<file path="config.mk">
export PLATFORM = ihp-sg13g2
export DESIGN_NAME = calc_keypad_encoder
export DESIGN_NICKNAME = d
export VERILOG_FILES = /design/src/rtl/calc_keypad_encoder.sv
export SDC_FILE = /design/constraint.sdc
export NUM_CORES = 1
export LEC_CHECK = 0
export BUFFER_PORTS_ARGS = -buffer_cell sg13g2_buf_2
export CELL_PAD_IN_SITES_DETAIL_PLACEMENT = 1
export CELL_PAD_IN_SITES_GLOBAL_PLACEMENT = 1
export CORE_ASPECT_RATIO = 0.9
export CORE_MARGIN = 20
export CORE_UTILIZATION = 40
export DETAILED_ROUTE_END_ITERATION = 7
export MAX_ROUTING_LAYER = Metal4
export PLACE_DENSITY_LB_ADDON = 0.3
export SLEW_MARGIN = 5
export SYNTH_ARGS = -nofsm -noshare
export SYNTH_HDL_FRONTEND = slang
export SYNTH_SLANG_ARGS = --single-unit
</file>
<file path="constraint.sdc">
create_clock -name clock -period 1.5 [get_ports clock]
set_clock_uncertainty 0.1 [all_clocks]
set_input_delay 0 -clock clock [delete_from_list [all_inputs] [get_ports clock]]
set_output_delay 0 -clock clock [all_outputs]
set_load 0.02 [all_outputs]
</file>
<file path="src/rtl/calc_keypad_encoder.sv">
// calc_keypad_encoder
//   Scans a 4x4 active-low matrix keypad, debounces a press, emits one
//   command code per physical press for HOLD cycles, then waits for a
//   debounced release and a short idle gap before scanning again.
//
// Ports
//   clock     : system clock, everything updates on the rising edge
//   reset     : asynchronous active-high reset
//   cols_in   : keypad columns, active-low (external pull-ups)
//   rows_out  : row drive, active-low, exactly one bit low
//   cmd       : command code, 4'b1111 = idle
//   cmd_valid : high while cmd carries a non-idle code
//   busy      : high in every state except SCAN
module calc_keypad_encoder #(
  parameter int SCAN_DIV = 4,   // cycles per row, >= 3 (covers synchronizer latency)
  parameter int DEBOUNCE = 8,   // stable cycles to accept press / release
  parameter int HOLD     = 10,  // cycles a code is held on cmd
  parameter int GAP      = 2    // idle cycles after release
) (
  input  logic       clock,
  input  logic       reset,
  input  logic [3:0] cols_in,
  output logic [3:0] rows_out,
  output logic [3:0] cmd,
  output logic       cmd_valid,
  output logic       busy
);

  localparam int CMAX_A = (DEBOUNCE > HOLD) ? DEBOUNCE : HOLD;
  localparam int CMAX   = (CMAX_A > GAP) ? CMAX_A : GAP;
  localparam int CW     = $clog2(CMAX + 1);
  localparam int DW     = $clog2(SCAN_DIV);

  localparam logic [DW-1:0] DWELL_LAST = DW'(SCAN_DIV - 1);
  localparam logic [CW-1:0] DB_LAST    = CW'(DEBOUNCE - 1);
  localparam logic [CW-1:0] HOLD_LAST  = CW'(HOLD - 1);
  localparam logic [CW-1:0] GAP_LAST   = (GAP > 0) ? CW'(GAP - 1) : '0;

  typedef enum logic [2:0] {
    S_SCAN,
    S_DEBOUNCE,
    S_EMIT,
    S_RELEASE,
    S_GAP
  } state_t;

  state_t        state;
  logic [3:0]    sync1, cols_s;
  logic [1:0]    row;       // current (or latched) row index
  logic [1:0]    key_col;   // latched column of the detected key
  logic [3:0]    cols_ref;  // column pattern sampled when the key was latched
  logic [DW-1:0] dwell;
  logic [CW-1:0] cnt;

  // Active-low drive pattern for a row index.
  function automatic logic [3:0] row_drive(input logic [1:0] r);
    return ~(4'b0001 << r);
  endfunction

  // Lowest-index low column wins when several columns are low.
  function automatic logic [1:0] low_col(input logic [3:0] c);
    if (!c[0])      return 2'd0;
    else if (!c[1]) return 2'd1;
    else if (!c[2]) return 2'd2;
    else            return 2'd3;
  endfunction

  function automatic logic [3:0] key_code(input logic [1:0] r, input logic [1:0] c);
    case ({r, c})
      4'h0: return 4'b0001;
      4'h1: return 4'b0010;
      4'h2: return 4'b0011;
      4'h3: return 4'b1010;  // add
      4'h4: return 4'b0100;
      4'h5: return 4'b0101;
      4'h6: return 4'b0110;
      4'h7: return 4'b1011;  // sub
      4'h8: return 4'b0111;
      4'h9: return 4'b1000;
      4'hA: return 4'b1001;
      4'hB: return 4'b1100;  // mul
      4'hC: return 4'b1101;  // clear
      4'hD: return 4'b0000;
      4'hE: return 4'b1110;  // equals
      default: return 4'b1111;  // reserved
    endcase
  endfunction

  wire reserved = (row == 2'd3) && (key_col == 2'd3);

  // Two-flop synchronizer; idle (all high) out of reset.
  always_ff @(posedge clock or posedge reset) begin
    if (reset) begin
      sync1  <= 4'b1111;
      cols_s <= 4'b1111;
    end else begin
      sync1  <= cols_in;
      cols_s <= sync1;
    end
  end

  always_ff @(posedge clock or posedge reset) begin
    if (reset) begin
      state     <= S_SCAN;
      row       <= 2'd0;
      key_col   <= 2'd0;
      cols_ref  <= 4'b1111;
      dwell     <= '0;
      cnt       <= '0;
      rows_out  <= 4'b1110;
      cmd       <= 4'b1111;
      cmd_valid <= 1'b0;
      busy      <= 1'b0;
    end else begin
      case (state)
        S_SCAN: begin
          if (dwell == DWELL_LAST) begin
            dwell <= '0;
            if (cols_s != 4'b1111) begin
              // Keep this row driven; remember the pattern to debounce against.
              state    <= S_DEBOUNCE;
              key_col  <= low_col(cols_s);
              cols_ref <= cols_s;
              cnt      <= '0;
              busy     <= 1'b1;
            end else begin
              row      <= row + 2'd1;
              rows_out <= row_drive(row + 2'd1);
            end
          end else begin
            dwell <= dwell + 1'b1;
          end
        end

        S_DEBOUNCE: begin
          if (cols_s != cols_ref) begin
            // Bounce: abandon silently and carry on scanning past this row.
            state    <= S_SCAN;
            row      <= row + 2'd1;
            rows_out <= row_drive(row + 2'd1);
            dwell    <= '0;
            cnt      <= '0;
            busy     <= 1'b0;
          end else if (cnt == DB_LAST) begin
            cnt <= '0;
            if (reserved) begin
              state <= S_RELEASE;
            end else begin
              state     <= S_EMIT;
              cmd       <= key_code(row, key_col);
              cmd_valid <= 1'b1;
            end
          end else begin
            cnt <= cnt + 1'b1;
          end
        end

        S_EMIT: begin
          // cmd is frozen here; column activity is ignored.
          if (cnt == HOLD_LAST) begin
            cnt       <= '0;
            state     <= S_RELEASE;
            cmd       <= 4'b1111;
            cmd_valid <= 1'b0;
          end else begin
            cnt <= cnt + 1'b1;
          end
        end

        S_RELEASE: begin
          if (cols_s != 4'b1111) begin
            cnt <= '0;
          end else if (cnt == DB_LAST) begin
            cnt <= '0;
            if (GAP == 0) begin
              state    <= S_SCAN;
              row      <= 2'd0;
              rows_out <= 4'b1110;
              dwell    <= '0;
              busy     <= 1'b0;
            end else begin
              state <= S_GAP;
            end
          end else begin
            cnt <= cnt + 1'b1;
          end
        end

        S_GAP: begin
          if (cnt == GAP_LAST) begin
            cnt      <= '0;
            state    <= S_SCAN;
            row      <= 2'd0;
            rows_out <= 4'b1110;
            dwell    <= '0;
            busy     <= 1'b0;
          end else begin
            cnt <= cnt + 1'b1;
          end
        end

        default: begin
          state     <= S_SCAN;
          row       <= 2'd0;
          rows_out  <= 4'b1110;
          dwell     <= '0;
          cnt       <= '0;
          cmd       <= 4'b1111;
          cmd_valid <= 1'b0;
          busy      <= 1'b0;
        end
      endcase
    end
  end

endmodule
</file>
==> impl_summary.txt, run 1 <==
----------------------------------------------------
[Outcome]
  Outcome ... finished clean

[Drt]
  Average via count per standard cell ... 6.08
  Final antenna-violating net count ... 0
  Routed wire length on Metal4 ... 99 um
  Routed via count ... approximately 1600
  Metal3 wirelength from detailed routing ... 2660 um
  Routed length per placed instance ... about 23 um
  First-pass detailed-route iteration total ... 4
  Sum of routed wire segments on Metal2 ... a little over 3000 um
  Number of DRC violations after detailed routing ... 0
  Violation count after the first detailed-routing iteration ... 71
  Total wirelength of the detailed-routed design ... 5790 um

[Synth]
  Flip-flop and latch count after synthesis ... 35
  Post-synthesis instance area ... 0.00340 sq mm
  Count of synthesis-stage warnings from yosys ... 1
  Syn Nets ... approximately 210
  Cell variety after synth ... 33
  Synth Instances ... 208
  Sequential share of the synthesized area ... 0.505
  Syn_area_per_cell ... 16.3 sq um

[Cells and area]
  Final Net Count ... 258
  Area added between synthesis and finish ... 12.9%
  Share of cells above drive strength 1 ... 0.133
  Diodes inserted ... 0
  Filler cell count ... 560

[Die]
  Tap cell count ... 0
  X dimension of the die ... around 140 um
  Area of the core ... 0.00806 sq mm
  Row Count ... 22
  Area of the die ... 0.0175 sq mm
  Height of the chip ... 127 um
  IO Pins ... 16
  Starting density of the core ... 0.421

[STA]
  Setup violations, final ... 0
  Final Hold Slack ... 94.5 ps
  Final count of pins violating max slew ... 0
  Final min period ... around 1400 ps
  Number of max-fanout violations in the final report ... 0
  Actual slew at the worst max-slew pin ... 410 ps
  Unrepaired setup endpoints after global routing ... false
  Highest attainable clock frequency ... about 740 MHz
  Period utilisation layout ... 0.907
  Worst slew margin ... 0.837
  Hold violation total from the final report ... 0
  Setup TNS after final layout ... 0 ps

[GRT]
  GRT Overall Usage ... 0.0681
  Antenna violations before repair ... 0
  Number of global-route vias before repair ... 1662
  Total congestion overflow after global routing ... 0
  Largest net degree at the start of global routing ... 9
  Global-route wire length before repair ... 9420 um

[Critical path]
  Slowest stage delay, CP ... 240 ps
  Cell Chain, Critical Path ... xnor2_1, and4_1, nand3_1, o21ai_1, buf_2, mux2_1
  CP Max Fanout ... 5
  Critical path capture point type ... flop
  Critical Path Source Type ... flop
  Critical-path top delay cell ... and4_1
  Worst endpoint required time ... 1510 ps
  Setup CP Type ... flop to flop
  Data arrival time of the critical path ... about 1400 ps

[Power and ir drop]
  Maximum vdd drop ... 0.00873 V
  Pleak ... between 0.2 and 0.3 uW
  Cell area power density ... 771 mW/mm^2

[CTS]
  Maximum clock insertion buffer count ... 2
  Clock Sink Count ... 35
  Post-CTS Setup Repair Bufs ... 0
  TritonCTS clock tree ... done
  Library cell used as clock root buffer ... buf_4
  Insertion delay of the later-clocked pin in the worst-skew pair ... about 230 ps
  Register clock-pin slew on the reported worst setup and hold paths ... 40 ps
  Inserted Clock Buffers ... 9
  CTS H-tree lvls ... 3

[Worst hold path]
  Class of the tightest hold or removal check ... flop to flop

[Placement]
  Detailed placer's ending HPWL ... 4480 um
  Port bufs ... 15
  Placer Congestion ... 0.601

[Job]
  Number of maximum-capacitance violations ... 0

----------------------------------------------------
==> final cells by class <==
cell class                 count  area [sq um]  area share
sequential                    35          1710       0.447
multi-input combinational    139          1440       0.376
timing repair buffer          42           383      0.0998
inverter                      25           138      0.0360
clock buffer                   9           131      0.0341
clock inverter                 5          27.2     0.00710
==> power by group <==
group	internal (uW)	switching, uW
Clock	229	209
Combinational	351	454
Sequential	1580	134
Total	2160	797
==> per-layer routing <==
metal / global-route usage / vias to the layer above / share of wire
Metal1: - / 834 / -
Metal2: 0.119 / 694 / 0.52
Metal3: 0.0806 / 22 / 0.46
Metal4: 0 / 0 / 0.017
Metal5: - / - / 0
==> flip-flops by register name, indices dropped and copies added, names as in the netlist <==
signal	cells
busy	1
cmd	4
cmd_valid	1
cnt	4
cols_ref	4
cols_s	4
dwell	2
key_col	2
row	2
rows_out	4
state	3
sync1	4
==> path summary, 6_finish.rpt <==
kind	from	to	slack, ps	cells past startpoint
worst min-delay path	sync1[0]	cols_s[0]	90	0
worst min register to register	sync1[0]	cols_s[0]	90	0
min in group asynchronous	reset	dwell[0]	360	3
worst max register to register	cols_s[1]	cmd[3]	140	6
worst max-delay path	cols_s[1]	cmd[3]	140	6
max in group asynchronous	reset	cols_s[1]	510	5
==> synth_stat cells <==
library cell  count  area [sq um]
nor3_1           10          90.7
or4_2             1          16.3
nand4_1           4          43.5
a221oi_1          3          43.5
xnor2_1           6          87.1
a21o_1            3          38.1
a22oi_1           4          43.4
nor2_1           16           116
or2_1             2          18.1
buf_4             5          72.6
inv_2             1          7.26
nor3_2            1          16.3
xor2_1            2          29.0
a21oi_1          11          99.8
nand3b_1          1          12.7
and4_1            2          29.0
inv_1            24           131
and2_1            4          36.3
nand3_1           7          63.5
nor2b_1           3          27.2
nand2_1          10          72.6
or3_1             2          25.4
nand2b_1          5          45.4
nor4_1            2          21.8
nor4_2            1          21.8
mux2_2            1          20.0
dfrbpq_1         35          1710
mux2_1            8           145
buf_2             1          9.07
or3_2             1          14.5
buf_1             3          21.8
nand2_2           1          10.9
o21ai_1          28           254
==> layout by cell type (no fill, tap or decap), drive strengths merged, types with 3 or more instances in the layout <==
master	n
a21o	3
a21oi	11
a221oi	3
a22oi	4
and2	4
buf	46
dfrbpq	35
dlygate4sd3	5
inv	30
mux2	9
nand2	11
nand2b	5
nand3	7
nand4	4
nor2	16
nor2b	3
nor3	11
nor4	3
o21ai	28
or3	3
xnor2	6
==> kinds of logic after synthesis <==
family | after synthesis | share of synthesized area
AO/OA/AOI/OAI | 49 | 0.141
multiplexers | 9 | 0.0486
buffers and inverters | 34 | 0.0710
XOR/XNOR | 8 | 0.0342
flip-flops | 35 | 0.505
AND/OR/NAND/NOR | 73 | 0.201
==> stage by stage <==
step	std cells	utilization	power [uW]	setup slack, ps	instance area [sq um]
6_report	255	0.476	2960	140	3840
2_1_floorplan	208	-	2330	270	3400
4_1_cts	255	0.475	2980	79.1	3830
5_1_grt	255	0.476	3130	7.50	3840
3_5_place_dp	236	0.446	2520	92.1	3590
3_3_place_gp	236	0.446	2510	136	3590
==> critical path: cells and delay by family (launching register included) <==
| kind | cells | cell delay, ps |
|---|---|---|
| simple gates | 2 | 370 |
| flops | 1 | 230 |
| mux | 1 | 170 |
| buf+inv | 1 | 140 |
| xor+xnor | 1 | 130 |
| compound gates | 1 | 110 |
==> timing repair <==
item / in CTS / in global routing
hold buffers: 5 / 0
resized for setup: 0 / 1
endpoints found under the setup margin: 0 / 6
endpoints found under the hold margin: 8 / 0
(Power assumes the default switching activity.)
==> run 2, diff against run 1 <==
ABC_CLOCK_PERIOD_IN_PS = 1700   (was default)
BUFFER_PORTS_ARGS = -buffer_cell sg13g2_buf_1   (was -buffer_cell sg13g2_buf_2)
clock period = 1.7 ns   (was 1.5 ns; I/O delays follow)
==> run 2 against run 1 <==
Net effect: count of clock-buffer cells in the layout is the same; sequential share of layout area is 0.95 points higher; combinational power is 13% lower; sequential cell count is the same; via count decreased by 1.2%; non-clock buffer count fell by 6; die area stayed put; setup slack improved by 47 ps; first-iteration DRC count shrank 21%; final cell count decreased by 2.4%; clock power is 10% lower; wire length increased by 1.8%; highest routed layer unchanged.
==> impl_summary.txt, run 2 (synthesis gave the netlist of run 1 again) <==
----------------------------------------------------
[Drt]
  First-pass detailed-route iteration total ... 4
  Routed via count ... 1531
  Total wirelength of the detailed-routed design ... 5900 um
  Final antenna-violating net count ... 0
  Number of DRC violations after detailed routing ... 0
  Violation count after the first detailed-routing iteration ... between 50 and 60
  Routed length per placed instance ... around 24 um
  Average via count per standard cell ... between 6 and 7

[STA]
  Number of max-fanout violations in the final report ... 0
  Actual slew at the worst max-slew pin ... 407 ps
  Final Hold Slack ... roughly 23 ps
  Worst slew margin ... 0.838
  Final count of pins violating max slew ... 0
  Setup violations, final ... 0
  Unrepaired setup endpoints after global routing ... false
  Final min period ... 1510 ps
  Highest attainable clock frequency ... 661 MHz
  Period utilisation layout ... 0.890
  Setup TNS after final layout ... 0 ps
  Hold violation total from the final report ... 0

[CTS]
  CTS H-tree lvls ... 3
  TritonCTS clock tree ... done
  Library cell used as clock root buffer ... buf_4
  Register clock-pin slew on the reported worst setup and hold paths ... 40 ps
  Clock Sink Count ... 35
  Quantity of hold-fixing buffers added after cts ... 4
  Inserted Clock Buffers ... 9
  Insertion delay of the later-clocked pin in the worst-skew pair ... between 200 and 250 ps
  Post-CTS Setup Repair Bufs ... 0
  Maximum clock insertion buffer count ... 2
  Number of instances resized during post-cts repair ... 0

[Cells and area]
  Final instance count without filler cells ... 249
  Final Net Count ... 252
  Final std cell area, no fill ... approximately 0.0038 sq mm
  Multi-input gate area ... 0.00144 sq mm
  Diodes inserted ... 0
  Highest-count cells in the layout ignoring fill and taps ... dfrbpq_1, inv_1, buf_1
  Area added between synthesis and finish ... 10.5%
  Most frequent standard cell in the layout excluding fill and tap cells ... dfrbpq_1
  Filler cell count ... 560
  Sequential cell area ... 0.00171 sq mm
  Share of cells above drive strength 1 ... 0.0763

[Die]
  Area of the core ... between 0.008 and 0.009 sq mm
  IO Pins ... 16
  Starting density of the core ... 0.421
  X dimension of the die ... 137 um
  Tap cell count ... 0
  Height of the chip ... roughly 130 um
  Row Count ... 22
  Area of the die ... 0.0175 sq mm

[Job]
  Number of maximum-capacitance violations ... 0

[Critical path]
  CP Max Fanout ... 5
  Critical path capture point type ... flop
  Critical Path Source Type ... flop
  Worst endpoint required time ... about 1700 ps
  Setup CP Type ... flop to flop
  Data arrival time of the critical path ... 1520 ps

[Placement]
  Port bufs ... 15
  Detailed placer's ending HPWL ... between 4000 and 5000 um
  Area after detailed placement ... 0.00353 sq mm
  Placer Congestion ... 0.602
  Cell Count Post-Placement ... roughly 230

[GRT]
  Total congestion overflow after global routing ... 0
  Number of global-route vias before repair ... roughly 1700
  Antenna violations before repair ... 0
  Global-route wire length before repair ... 9600 um
  Largest net degree at the start of global routing ... 9
  GRT Overall Usage ... 0.0691

[Power and ir drop]
  Maximum vdd drop ... 0.00352 V
  Pleak ... 0.263 uW
  Cell area power density ... 694 mW/mm^2
  Final total power ... between 2000 and 3000 uW

[Outcome]
  Outcome ... finished clean

[Worst hold path]
  Class of the tightest hold or removal check ... input pin to async pin

----------------------------------------------------
-- run 2: cell types whose count changed in the layout (fill, tap and decap cells not counted), sizes merged --
cell | before | now
buf | 46 | 41
dlygate4sd3 | 5 | 4
-- run 2: critical path, cell delays in order, from the launching register on --
cell,delay [ps]
dfrbpq_1,240
xnor2_1,130
and4_1,250
nand3_1,130
o21ai_1,220
buf_2,160
mux2_1,160
-- run 2: layout make-up --
class / count / share of cell area
Timing Repair Buffer: 36 / 0.0807
Clock buffer: 9 / 0.0348
Multi-Input combinational cell: 139 / 0.384
Clock inverter: 5 / 0.00725
Inverter: 25 / 0.0367
Sequential cell: 35 / 0.457
-- run 2: final timing paths --
check	start	end	slack, ps	cells past startpoint
hold reg to reg	sync1[3]	cols_s[3]	90	0
min in group clock	sync1[3]	cols_s[3]	90	0
hold / removal	reset	cnt[1]	20	2
setup reg to reg	cols_s[1]	cmd[0]	190	6
max in group asynchronous	reset	cols_s[1]	1020	4
setup / recovery	cols_s[1]	cmd[0]	190	6
-- run 2: layer usage --
layer	track usage	wire length, um
Metal5	-	0
Metal4	0	89
Metal3	0.0778	2620
Metal2	0.126	3190
-- run 2: report_power, final --
part	internal, uW	total, uW	switching, uW
Clock	202	393	190
Sequential	1390	1510	115
Combinational	300	704	404
-- run 2: metrics by stage --
step,setup slack [ps],utilization
final,187,0.466
after global routing,48.1,0.466
after CTS,170,0.466
after detailed placement,189,0.438
after global placement,258,0.438
after floorplan,470,-
